[config.mk]
export PLATFORM = asap7
export DESIGN_NAME = konv_serial_capture
export DESIGN_NICKNAME = d
export VERILOG_FILES = /design/src/rtl/konv_serial_capture.sv
export SDC_FILE = /design/constraint.sdc
export NUM_CORES = 1
export LEC_CHECK = 0
export ABC_AREA = 1
export BUFFER_PORTS_ARGS = -buffer_cell BUFx2_ASAP7_75t_R
export CAP_MARGIN = 30
export CORE_ASPECT_RATIO = 1.5
export CORE_MARGIN = 1
export CORE_UTILIZATION = 60
export CORNER = TC
export CTS_BUF_LIST = BUFx8_ASAP7_75t_R
export DETAILED_ROUTE_END_ITERATION = 7
export GPL_ROUTABILITY_DRIVEN = 1
export PLACE_DENSITY = 0.79
export SLEW_MARGIN = 20
export SYNTH_ARGS = -nofsm -noshare
export SYNTH_HDL_FRONTEND = slang
export SYNTH_SLANG_ARGS = --single-unit
[constraint.sdc]
# times in ps, capacitances in fF
create_clock -name clk -period 400 [get_ports clk]
set_clock_uncertainty 10 [all_clocks]
set_input_delay 80 -clock clk [delete_from_list [all_inputs] [get_ports clk]]
set_output_delay 80 -clock clk [all_outputs]
set_load 0.5 [all_outputs]
[src/rtl/konv_serial_capture.sv]
// Serial burst receiver: synchronises the burst enable/clock/data, assembles WIDTH-bit frames
// and hands them out through a one-entry valid/ready register. Optional `KONV_FRAME_CNT_EN adds frame_cnt.
module konv_serial_capture #(
  parameter int unsigned WIDTH       = 32,
  parameter int unsigned SYNC_STAGES = 2
) (
  input  logic             clk,
  input  logic             reset,
  input  logic             ser_en,
  input  logic             ser_clk,
  input  logic             ser_data,
  output logic [WIDTH-1:0] word,
  output logic             word_valid,
  input  logic             word_ready,
  output logic             frame_err,
  output logic             overflow,
  input  logic             ovf_clr
`ifdef KONV_FRAME_CNT_EN
  ,
  output logic [15:0]      frame_cnt
`endif
);

  localparam int unsigned CNT_W = $clog2(WIDTH) + 1;

  typedef enum logic [1:0] {IDLE, ARMED, CHECK} state_t;

  state_t                   state, state_n;
  logic [SYNC_STAGES-1:0]   en_sync, clk_sync, dat_sync;
  logic                     en_d, clk_d;
  logic [SYNC_STAGES:0]     prime;
  logic                     en_armed;
  logic                     rise_pend, rise_pend_n;
  logic [WIDTH-1:0]         shreg, shreg_n;
  logic [CNT_W-1:0]         bitcnt, bitcnt_n;
  logic [WIDTH-1:0]         word_n;
  logic                     valid_n, ferr_n, ovf_n;
`ifdef KONV_FRAME_CNT_EN
  logic [15:0]              cnt_n;
`endif

  logic en_s, clk_s, dat_s, en_rise, en_fall, clk_rise;

  assign en_s     = en_sync[SYNC_STAGES-1];
  assign clk_s    = clk_sync[SYNC_STAGES-1];
  assign dat_s    = dat_sync[SYNC_STAGES-1];
  // An enable already high when reset lifts must first be seen low before a rise counts
  assign en_rise  = en_s & ~en_d & en_armed;
  assign en_fall  = ~en_s & en_d;
  assign clk_rise = clk_s & ~clk_d;

  // Input synchronisers, edge-detect flops and the post-reset enable qualifier
  always_ff @(posedge clk or negedge reset) begin
    if (!reset) begin
      en_sync  <= '0;
      clk_sync <= '0;
      dat_sync <= '0;
      en_d     <= 1'b0;
      clk_d    <= 1'b0;
      prime    <= '0;
      en_armed <= 1'b0;
    end else begin
      en_sync  <= {en_sync[SYNC_STAGES-2:0], ser_en};
      clk_sync <= {clk_sync[SYNC_STAGES-2:0], ser_clk};
      dat_sync <= {dat_sync[SYNC_STAGES-2:0], ser_data};
      en_d     <= en_s;
      clk_d    <= clk_s;
      prime    <= {prime[SYNC_STAGES-1:0], 1'b1};
      en_armed <= en_armed | (prime[SYNC_STAGES] & ~en_s);
    end
  end

  // State and datapath registers
  always_ff @(posedge clk or negedge reset) begin
    if (!reset) begin
      state      <= IDLE;
      rise_pend  <= 1'b0;
      shreg      <= '0;
      bitcnt     <= '0;
      word       <= '0;
      word_valid <= 1'b0;
      frame_err  <= 1'b0;
      overflow   <= 1'b0;
`ifdef KONV_FRAME_CNT_EN
      frame_cnt  <= '0;
`endif
    end else begin
      state      <= state_n;
      rise_pend  <= rise_pend_n;
      shreg      <= shreg_n;
      bitcnt     <= bitcnt_n;
      word       <= word_n;
      word_valid <= valid_n;
      frame_err  <= ferr_n;
      overflow   <= ovf_n;
`ifdef KONV_FRAME_CNT_EN
      frame_cnt  <= cnt_n;
`endif
    end
  end

  // Next-state, capture and output-register logic
  always_comb begin
    state_n     = state;
    rise_pend_n = rise_pend;
    shreg_n     = shreg;
    bitcnt_n    = bitcnt;
    word_n      = word;
    valid_n     = word_valid;
    ferr_n      = 1'b0;
    ovf_n       = overflow;
`ifdef KONV_FRAME_CNT_EN
    cnt_n       = frame_cnt;
`endif

    if (word_valid && word_ready) valid_n = 1'b0;
    if (ovf_clr) ovf_n = 1'b0;

    unique case (state)
      IDLE: begin
        if (en_rise || rise_pend) begin
          state_n     = ARMED;
          rise_pend_n = 1'b0;
          shreg_n     = '0;
          bitcnt_n    = '0;
        end
      end
      ARMED: begin
        if (clk_rise) begin
          shreg_n = {shreg[WIDTH-2:0], dat_s};
          if (bitcnt != CNT_W'(WIDTH + 1)) bitcnt_n = bitcnt + CNT_W'(1);
        end
        if (en_fall) state_n = CHECK;
      end
      CHECK: begin
        state_n = IDLE;
        if (en_rise) rise_pend_n = 1'b1;
        if (bitcnt == CNT_W'(WIDTH)) begin
          // A word being consumed this cycle frees the register for the new frame
          if (word_valid && !word_ready) begin
            ovf_n = 1'b1;
          end else begin
            word_n  = shreg;
            valid_n = 1'b1;
`ifdef KONV_FRAME_CNT_EN
            cnt_n   = frame_cnt + 16'd1;
`endif
          end
        end else begin
          ferr_n = 1'b1;
        end
      end
      default: state_n = IDLE;
    endcase
  end

endmodule

# After elaboration in Yosys (flattened, before gate mapping)
# Cells that the tools add are included.
dict set report totals {
  reg_bits 88
  elab_cells 70
}
dict set report op_classes {
  bitwise 10
  mux 23
  n_reduce_logical 12
  n_addsub 1
  n_eq_ne 9
}
# cell count
set op_table {}
lappend op_table {{2-to-1 mux 32 bit} 2}
lappend op_table {{case mux 32 bit (2 select lines)} 1}
lappend op_table {{2-to-1 mux 6 bit} 3}
lappend op_table {{2-to-1 mux 1 bit} 12}
lappend op_table {{case mux 6 bit (2 select lines)} 1}
lappend op_table {{inequality test 2 bit (second input constant)} 5}
lappend op_table {{AND reduction 3 bit} 3}
lappend op_table {{adder 6 x 1 -> 6 bit (second input constant)} 1}
lappend op_table {{equality test 6 bit (second input constant)} 1}
lappend op_table {{inequality test 6 bit (second input constant)} 1}
lappend op_table {{bitwise AND 1 bit} 5}
lappend op_table {{2-to-1 mux 2 bit} 2}
lappend op_table {{inverter 1 bit} 4}
lappend op_table {{case mux 2 bit (2 select lines)} 1}
lappend op_table {{AND reduction 4 bit} 1}
lappend op_table {{nonzero test 2 bit} 2}
lappend op_table {{equality test 2 x 1 -> 1 bit (second input constant)} 1}
lappend op_table {{equality test 2 bit (second input constant)} 1}
lappend op_table {{logical AND 1 bit} 2}
lappend op_table {{logical NOT 2 bit} 1}
lappend op_table {{case mux 1 bit (2 select lines)} 1}
lappend op_table {{AND reduction 2 bit} 1}
lappend op_table {{logical NOT 1 bit} 1}
lappend op_table {{logical OR 1 bit} 1}
lappend op_table {{OR 1 bit} 1}

# Longest topological paths before layout
# Gate-level depths: netlist (run 1).
dict set report logic_depth {
  depth_word 6
  mapped_depth 8
  ltp_nobuf 8
}

# Worst setup path before layout (run 1)
# Ideal clock, no wire load.
dict set report synth_timing {
  kind {reg2reg}
  start {reg state[1]}
  end {reg shreg[6]}
  n_path_buf 1
  path_stages_with_launch 8
  setup_time_ps 18.8
  arrival_ps 230.0
  period_less_slack_ps 258.7
  setup_slack_ps 141.3
  cell_sequence {DFFASRHQNx1 INVx2 NOR2x2 NAND2x1 OAI21x1 BUFx6f NOR2x1 AO21x2}
}
dict set report synth_between {
  elab_chain_cells 3
  word_cells_on_any_way 7
}
# element line
set synth_rtl {}
lappend synth_rtl {{start: declaration} 28} ;# state_t state, state_n;
lappend synth_rtl {{start signal: assignment} 88} ;# state <= state_n;
lappend synth_rtl {{equality test 2 x 1 -> 1 bit / logical NOT 2 bit (equally long branches)} 119} ;# unique case (state)
lappend synth_rtl {{inequality test 2 bit (no line) / nonzero test 2 bit (equally long branches)} n/a}
lappend synth_rtl {{AND reduction 3 bit (no line)} n/a}
lappend synth_rtl {{end signal: assignment} 90} ;# shreg <= shreg_n;
lappend synth_rtl {{end: declaration} 34} ;# logic [WIDTH-1:0] shreg, shreg_n;
# Several ways; a longest one is shown, not always the timed one.
# A chain may end at the register's enable or synchronous reset.

# Final worst setup path (run 1)
dict set report layout_timing {
  start {reg state[1]}
  end {reg shreg[1]}
}
# Same word-level chain as after synthesis.

==> flow_summary.json, run 1 <==
{
  "outcome": "completed",
  "grt_pass1_vias": 3794,
  "fin_crit_sh": 0.787,
  "routed_wl_um": 959,
  "total_power_uw": 586,
  "htree_levels": 3,
  "worst-path-buf-inv": 2,
  "yosysTopAreaCellShare": 0.485,
  "synth_xor_area_frac": 0,
  "hold_buffers": 0,
  "dp_worst_setup_slack_ps": 85.9,
  "fillers": 596,
  "synth_fa_ha_area_frac": 0,
  "power_frac_seq": 0.351,
  "synthesis.area_sq_um": 68.8,
  "synthFlopType": "DFFASRHQNx1",
  "synth_top_cell_by_area": "DFFASRHQNx1",
  "initial_utilization": 0.610,
  "cp_data_required_time_ps": 426,
  "drv_slew": 0,
  "worst_setup_path_end_kind": "register",
  "ys_seq_area_frac": 0.485,
  "post-cts-setup-buffers": 0,
  "tightest_slew_ps": 135,
  "synth_compound_area_frac": 0.133,
  "synth_cell_types": 27,
  "setup_viol": 0,
  "crit_chain": "INVx2 -> NOR2x2 -> NAND2x1 -> OAI21x1 -> BUFx6f -> NOR2x1 -> AO21x2",
  "reg2regPathDepth": 7,
  "reg2reg_slack_ps": 85,
  "numCtsBuffers": 9,
  "intPower_uw": 331,
  "whs_endpoint": "clk_sync[0]",
  "cp-start-kind": "register",
  "path_clk_slew_ps": 17,
  "area_growth_pct": 15.3,
  "dpl.hpwl_um": 697,
  "die_w_um": 10.7,
  "fin_tns_setup_ps": 0,
  "ys_warn_count": 1,
  "place_area_sq_um": 77.0,
  "final_cell_area_sq_um": 79.3,
  "cp_top_family": "flip-flops",
  "vias_per_cell": 5.66,
  "crit_slowest_cell": "DFFASRHQNx1",
  "root_buffer": "BUFx8",
  "leakagePower_nw": 54.6,
  "rsz0062_at_grt": "false",
  "synth_comb_area_leader": "simple AND/OR/NAND/NOR gates",
  "fin_ws_ps": 85.2,
  "clk_latency_ps": 55,
  "nets": 589,
  "hold_path.class": "input port to register",
  "worstPathArrival_ps": 341,
  "wl_per_cell_um": 1.40,
  "clockPowerShare": 0.322,
  "cts_max_path_buffers": 2,
  "p_switching_uw": 255,
  "numClockSinks": 88,
  "yosys.area_share.simple": 0.284,
  "async_reset_ff_frac": 1.00,
  "crit_type": "register to register",
  "vias": 3864,
  "grt-ovfl-total": 0,
  "power_frac_comb": 0.327,
  "power_density_nw_per_um2": 7400,
  "worst_slew_margin_rel": 0.577,
  "post_cts_resized": 0,
  "cts_tree": "done",
  "fp.dieArea_sq_um": 162,
  "rr_startpoint": "state[1]",
  "core_sq_um": 113,
  "hold_depth": 1,
  "grt_pass1_wl_mm": 1.67,
  "die_h_um": 15.1,
  "synth.avg_cell_area_sq_um": 0.150,
  "peakVddDrop_v": 0.00303,
  "grt_max_degree": 62,
  "hold_viol": 0,
  "synthTopCellsByArea": "DFFASRHQNx1 49%, NOR2x1 9.3%, NAND3x1 8.2%",
  "io_pins": 42,
  "max_freq_ghz": 3.18,
  "drtAntennaViolNets": 0,
  "ys_ff_latch": 88,
  "gp_congestion": 0.531,
  "syn-instance-count": 457,
  "period_needed_ps": 315,
  "max_cap_viol_count": 0,
  "portBuffers": 41,
  "drt_iter0_drc": 61,
  "num_rows": 48,
  "final_layout_size_suffix_gt1_frac": 0.230,
  "diodes": 0,
  "r2r_end": "shreg[1]",
  "dr.pass1.iters": 4,
  "crit_fanout": 44,
  "remaining_drc_errors": 0,
  "swShare": 0.435,
  "grt.total_usage": 0.0801,
  "max_stage_delay_ps": 79,
  "min_from": "ser_clk"
}
-- worst reg2reg max path, delay by kind of cell, from the launching register on --
family	cells	stage delay [ps]
flops	1	79
compound gates	2	61
buf+inv	2	64
simple gates	3	82
-- cells in the mapped netlist (all sizes together), types with 2 or more instances --
| library cell | count |
|---|---|
| AND2 | 3 |
| AO21 | 34 |
| AOI21 | 10 |
| BUF | 23 |
| DFFASRHQN | 88 |
| INV | 92 |
| NAND2 | 51 |
| NAND3 | 37 |
| NOR2 | 75 |
| NOR3 | 2 |
| OAI21 | 36 |
-- through the flow --
stage	util	instances	hold slack [ps]
global placement	0.683	667	37.4
finish	0.703	683	15.8
detailed placement	0.683	667	37.5
floorplan	-	545	36.6
CTS	0.703	683	14.7
global route	0.703	683	12.8
-- routing by layer --
metal,wire length [um],vias up,track usage
M7,0,-,0
M3,544,123,0.181
M6,0,0,0
M4,58,32,0.0194
M1,-,1542,-
M5,30,0,0.0292
M2,326,2167,0.159
-- power groups by stage --
stage,registers [mW],clock network (mW),logic [mW]
floorplan,0.208,0,0.185
global placement,0.209,0,0.190
detailed placement,0.210,0,0.193
CTS,0.206,0.192,0.193
global route,0.207,0.199,0.202
finish,0.206,0.189,0.192
-- cells by family (layout without fill, tap and decap cells) --
group / Yosys count / count (layout)
DFF: 88 / 88
AOI/OAI and AO/OA: 83 / 83
buffers and inverters: 115 / 157
other: 1 / 89
and+or+nand+nor: 170 / 170
-- worst max-delay path by stage --
stage | from | end | slack (ps) | cells after the start
final | state[1] | shreg[1] | 85 | 7
after global routing | state[1] | bitcnt[3] | 75 | 8
after CTS | state[1] | bitcnt[3] | 85 | 8
after detailed placement | state[1] | bitcnt[3] | 86 | 8
after global placement | state[1] | bitcnt[3] | 94 | 8
after floorplan | state[1] | shreg[6] | 141 | 7
-- layout by cell type, fill, tap and decap left out, types with 2 or more instances in the layout --
cell         netlist  routed
INVx2              4       5
BUFx8              0      11
NOR2x2             2       2
NAND3x1           35      35
NAND3x2            2       2
NOR2x1            73      73
OAI21x1           36      36
NAND2x1           29      29
TIEHIx1            1      89
INVx1             86      86
AO21x1             2       2
BUFx6f            10       6
AND2x2             3       3
BUFx2              5      40
DFFASRHQNx1       88      88
BUFx3              8       3
NAND2x2           22      22
AO21x2            32      32
INVx3              1       4
AOI21x1           10      10
-- state kept, by name, summed over array words and instances (netlist names) --
name	count
state	2
frame_err	1
bitcnt	6
en_d	1
rise_pend	1
clk_sync	2
shreg	32
overflow	1
word_valid	1
prime	3
en_sync	2
dat_sync	2
en_armed	1
clk_d	1
word	32
-- final cells by class --
class | count | area, sq um | share of cell area
flip-flops and latches | 88 | 33.4 | 0.421
clock inverters | 5 | 0.379 | 0.00478
inverters | 92 | 4.17 | 0.0526
clock buffers | 11 | 1.92 | 0.0243
repair buffers | 49 | 4.05 | 0.0511
multi-input cells | 253 | 28.7 | 0.362
well taps | 96 | 2.80 | 0.0353
tie cells | 89 | 3.89 | 0.0491
(Power assumes the default switching activity.)
==> run 2: changes to the inputs <==
==> constraint.sdc (replaced) <==
# times in ps, capacitances in fF
create_clock -name clk -period 310 [get_ports clk]
set_clock_uncertainty 10 [all_clocks]
set_input_delay 62 -clock clk [delete_from_list [all_inputs] [get_ports clk]]
set_output_delay 62 -clock clk [all_outputs]
set_load 0.5 [all_outputs]
==> flow_summary.json, run 2 (synthesized netlist as in run 1, its figures left out) <==
{
  "hold_path.class": "input port to register",
  "grt.total_usage": 0.0794,
  "hold_depth": 2,
  "post-cts-setup-buffers": 0,
  "period_needed_ps": 285,
  "cts_tree": "done",
  "drt_iter0_drc": 87,
  "crit_fanout": 32,
  "rr_startpoint": "state[0]",
  "dr.pass1.iters": 3,
  "worstPathArrival_ps": 310,
  "num_rows": 48,
  "htree_levels": 3,
  "gp_congestion": 0.525,
  "power_frac_comb": 0.336,
  "routed_wl_um": 958,
  "timing.hold.ws_ps": 5.94,
  "hold_viol": 0,
  "remaining_drc_errors": 0,
  "max_cap_viol_count": 0,
  "tightest_slew_ps": 113,
  "grt-ovfl-total": 0,
  "io_pins": 42,
  "vias": 3888,
  "vias_per_cell": 5.63,
  "drv_slew": 0,
  "swShare": 0.433,
  "r2r_end": "word[20]",
  "reg2regPathDepth": 7,
  "final_cell_area_sq_um": 80.0,
  "numCtsBuffers": 9,
  "core_sq_um": 113,
  "power_density_nw_per_um2": 9500,
  "p_switching_uw": 329,
  "rsz0062_at_grt": "false",
  "outcome": "completed",
  "fp.dieArea_sq_um": 162,
  "cpMostUsedCell": "INVx2",
  "dpl.hpwl_um": 686,
  "die_h_um": 15.1,
  "cp_data_required_time_ps": 335,
  "final_cell_mix": "89 x TIEHIx1, 88 x DFFASRHQNx1, 85 x INVx1",
  "area_growth_pct": 16.4,
  "whs_endpoint": "overflow",
  "leakagePower_nw": 56.2,
  "diodes": 0,
  "final_common_cell": "TIEHIx1",
  "power_frac_seq": 0.346,
  "fin_crit_sh": 0.921,
  "max_freq_ghz": 3.50,
  "clockPowerShare": 0.318,
  "final_layout_size_suffix_gt1_frac": 0.241,
  "crit_chain": "INVx2 -> NOR2x1 -> INVx2 -> NOR3x2 -> BUFx6f -> NAND3x1 -> NAND2x2",
  "clk_latency_ps": 54,
  "path_clk_slew_ps": 18,
  "numClockSinks": 88,
  "setup_viol": 0,
  "cp-start-kind": "register",
  "die_w_um": 10.7,
  "peakVddDrop_v": 0.00524,
  "place_area_sq_um": 77.5,
  "wl_per_cell_um": 1.39,
  "worst_setup_path_end_kind": "register",
  "crit_type": "register to register",
  "crit_slowest_cell": "DFFASRHQNx1",
  "min_from": "ovf_clr",
  "grt_pass1_vias": 3828,
  "post_cts_resized": 0,
  "initial_utilization": 0.610,
  "reg2reg_slack_ps": 25,
  "intPower_uw": 431,
  "cts_max_path_buffers": 2,
  "nets": 596,
  "drtAntennaViolNets": 0,
  "grt_pass1_wl_mm": 1.69,
  "max_stage_delay_ps": 79,
  "fin_tns_setup_ps": 0,
  "grt_max_degree": 49,
  "worst_slew_margin_rel": 0.646,
  "root_buffer": "BUFx8",
  "portBuffers": 41,
  "top_regs": "shreg x32, word x32, bitcnt x6"
}
[run 2: changes by cell type in the layout (fill, tap and decap cells not counted), sizes merged]
cell,previous run,this run
BUF,60,67
[run 2: stage by stage]
| step | setup slack (ps) | power (mW) | cells | utilization |
|---|---|---|---|---|
| 6_report | 24.6 | 0.761 | 690 | 0.710 |
| 3_5_place_dp | 26.1 | 0.524 | 671 | 0.688 |
| 2_1_floorplan | 51.3 | 0.507 | 545 | - |
| 5_1_grt | 13.8 | 0.790 | 690 | 0.710 |
| 3_3_place_gp | 30.5 | 0.521 | 671 | 0.688 |
| 4_1_cts | 26.3 | 0.766 | 690 | 0.710 |
[run 2: worst max-delay path, delay by kind of cell, from the launching register on]
| family | cells | cell delay [ps] |
|---|---|---|
| flops | 1 | 79 |
| buf+inv | 3 | 76 |
| simple gates | 4 | 85 |
[run 2: layout make-up]
class                   count  area [sq um]
clock buffers              11          1.92
well taps                  96          2.80
repair buffers             56          4.86
flip-flops and latches     88          33.4
inverters                  92          4.17
multi-input cells         253          28.7
tie cells                  89          3.89
clock inverters             5         0.365
fillers                   612          32.6
[run 2: what timing repair did]
item                                    CTS  global route
endpoints found under the setup margin    0             0
hold buffers                              3             0
hold endpoints to repair                  3             0
[run 2: worst max-delay path by stage]
stage / from / endpoint / cells after the start
2_1_floorplan: state[1] / shreg[6] / 7
3_3_place_gp: bitcnt[4] / word[20] / 8
3_5_place_dp: bitcnt[4] / word[21] / 8
4_1_cts: bitcnt[4] / word[21] / 8
5_1_grt: bitcnt[4] / word[21] / 8
6_report: state[0] / word[20] / 7
[run 2: power by group through the flow]
| stage | sequential (mW) | clock [mW] | combinational (mW) |
|---|---|---|---|
| CTS | 0.263 | 0.245 | 0.257 |
| global placement | 0.268 | 0 | 0.253 |
| floorplan | 0.268 | 0 | 0.239 |
| detailed placement | 0.269 | 0 | 0.255 |
| global route | 0.265 | 0.255 | 0.270 |
| finish | 0.263 | 0.242 | 0.256 |
[run 2: layer usage]
metal,vias up,wire length (um),GRT usage
M1,1556,-,-
M6,0,0,0
M5,0,25,0.0226
M2,2166,319,0.162
M3,133,548,0.178
M7,-,0,0
M4,33,64,0.0217
==> run 3: changes to the inputs <==
==> constraint.sdc (replaced) <==
# times in ps, capacitances in fF
create_clock -name clk -period 355 [get_ports clk]
set_clock_uncertainty 10 [all_clocks]
set_input_delay 71 -clock clk [delete_from_list [all_inputs] [get_ports clk]]
set_output_delay 71 -clock clk [all_outputs]
set_load 0.5 [all_outputs]
==> flow_summary.json, run 3 (synthesized netlist as in run 1, its figures left out) <==
{
  "wl_per_cell_um": 1.43,
  "die_h_um": 15.1,
  "vias_per_cell": 5.75,
  "routed_wl_um": 975,
  "setup_viol": 0,
  "nets": 590,
  "final_common_cell": "TIEHIx1",
  "place_area_sq_um": 77.1,
  "die_w_um": 10.7,
  "remaining_drc_errors": 0,
  "io_pins": 42,
  "power_density_nw_per_um2": 8320,
  "grt_pass1_vias": 3824,
  "dr.pass1.iters": 4,
  "tightest_slew_ps": 135,
  "drtAntennaViolNets": 0,
  "multiInputGateArea_sq_um": 28.7,
  "fin_tns_setup_ps": 0,
  "fin_ws_ps": 58.9,
  "total_power_uw": 661,
  "diodes": 0,
  "final_layout_size_suffix_gt1_frac": 0.233,
  "worst_slew_margin_rel": 0.577,
  "reg2regPathDepth": 8,
  "grt.total_usage": 0.0804,
  "hold_viol": 0,
  "numClockSinks": 88,
  "clk_latency_ps": 54,
  "timing.hold.ws_ps": 6.96,
  "final_cell_area_sq_um": 79.4,
  "max_stage_delay_ps": 75,
  "crit_slowest_cell": "DFFASRHQNx1",
  "hold_path.class": "input port to async pin",
  "dp_worst_setup_slack_ps": 57.9,
  "drv_slew": 0,
  "outcome": "completed",
  "cts_tree": "done",
  "worst-path-buf-inv": 3,
  "cp.depth": 8,
  "post_cts_resized": 0,
  "vias": 3930,
  "num_rows": 48,
  "peakVddDrop_v": 0.00488,
  "worstPathArrival_ps": 321,
  "cp_top_family": "simple AND/OR/NAND/NOR gates",
  "crit_type": "register to register",
  "cp_data_required_time_ps": 380,
  "grt-ovfl-total": 0,
  "seqCellArea_sq_um": 33.4,
  "path_clk_slew_ps": 18,
  "post-cts-setup-buffers": 0,
  "cts_max_path_buffers": 2,
  "core_sq_um": 113,
  "final_cells": 684,
  "drt_iter0_drc": 51,
  "htree_levels": 3,
  "dp.cells": 668,
  "fillers": 614,
  "rsz0062_at_grt": "false",
  "final_core_util": 0.705,
  "crit_chain": "INVx3 -> NOR2x2 -> NAND2x2 -> INVx4 -> NAND3x2 -> BUFx3 -> OAI21x1 -> NAND2x2",
  "max_cap_viol_count": 0,
  "dpl.hpwl_um": 687,
  "portBuffers": 41,
  "hold_buffers": 0,
  "numCtsBuffers": 9,
  "cpMostUsedCell": "NAND2x2",
  "gp_congestion": 0.532,
  "root_buffer": "BUFx8",
  "period_needed_ps": 296,
  "initial_utilization": 0.610,
  "final_cell_mix": "89 x TIEHIx1, 88 x DFFASRHQNx1, 85 x INVx1",
  "max_freq_ghz": 3.38,
  "area_growth_pct": 15.5,
  "fin_crit_sh": 0.834,
  "grt_max_degree": 70,
  "worst_setup_path_end_kind": "register",
  "grt_pass1_wl_mm": 1.70,
  "top_regs": "shreg x32, word x32, bitcnt x6",
  "crit_fanout": 10,
  "fp.dieArea_sq_um": 162,
  "cp-start-kind": "register",
  "leakagePower_nw": 54.9
}
==> run 3: worst paths after layout <==
check                      slack [ps]       start           to
min                                 7       reset     word[26]
min reg2reg                        37  en_sync[0]   en_sync[1]
max reg2reg                        59   bitcnt[4]      word[3]
min in group clk                    7    ser_data  dat_sync[0]
max in group asynchronous         237       reset    bitcnt[1]
max                                59   bitcnt[4]      word[3]
==> run 3: where the power goes <==
group | leakage [nW] | switching (mW) | internal [mW]
combinational | 38.8 | 0.163 | 0.0543
clock | 3.01 | 0.102 | 0.110
sequential | 13.0 | 0.0229 | 0.208
==> run 3: cell type report <==
class / count / area share
Tie cell: 89 / 0.0490
Inverter: 92 / 0.0525
Multi-Input combinational cell: 253 / 0.361
Clock inverter: 5 / 0.00459
Tap cell: 96 / 0.0353
Clock buffer: 11 / 0.0242
Timing Repair Buffer: 50 / 0.0529
Sequential cell: 88 / 0.420
==> run 3: metal layers <==
layer | track usage | wire [um]
M3 | 0.177 | 551
M4 | 0.0222 | 62
M7 | 0 | 0
M5 | 0.0226 | 25
M6 | 0 | 0
M2 | 0.169 | 336
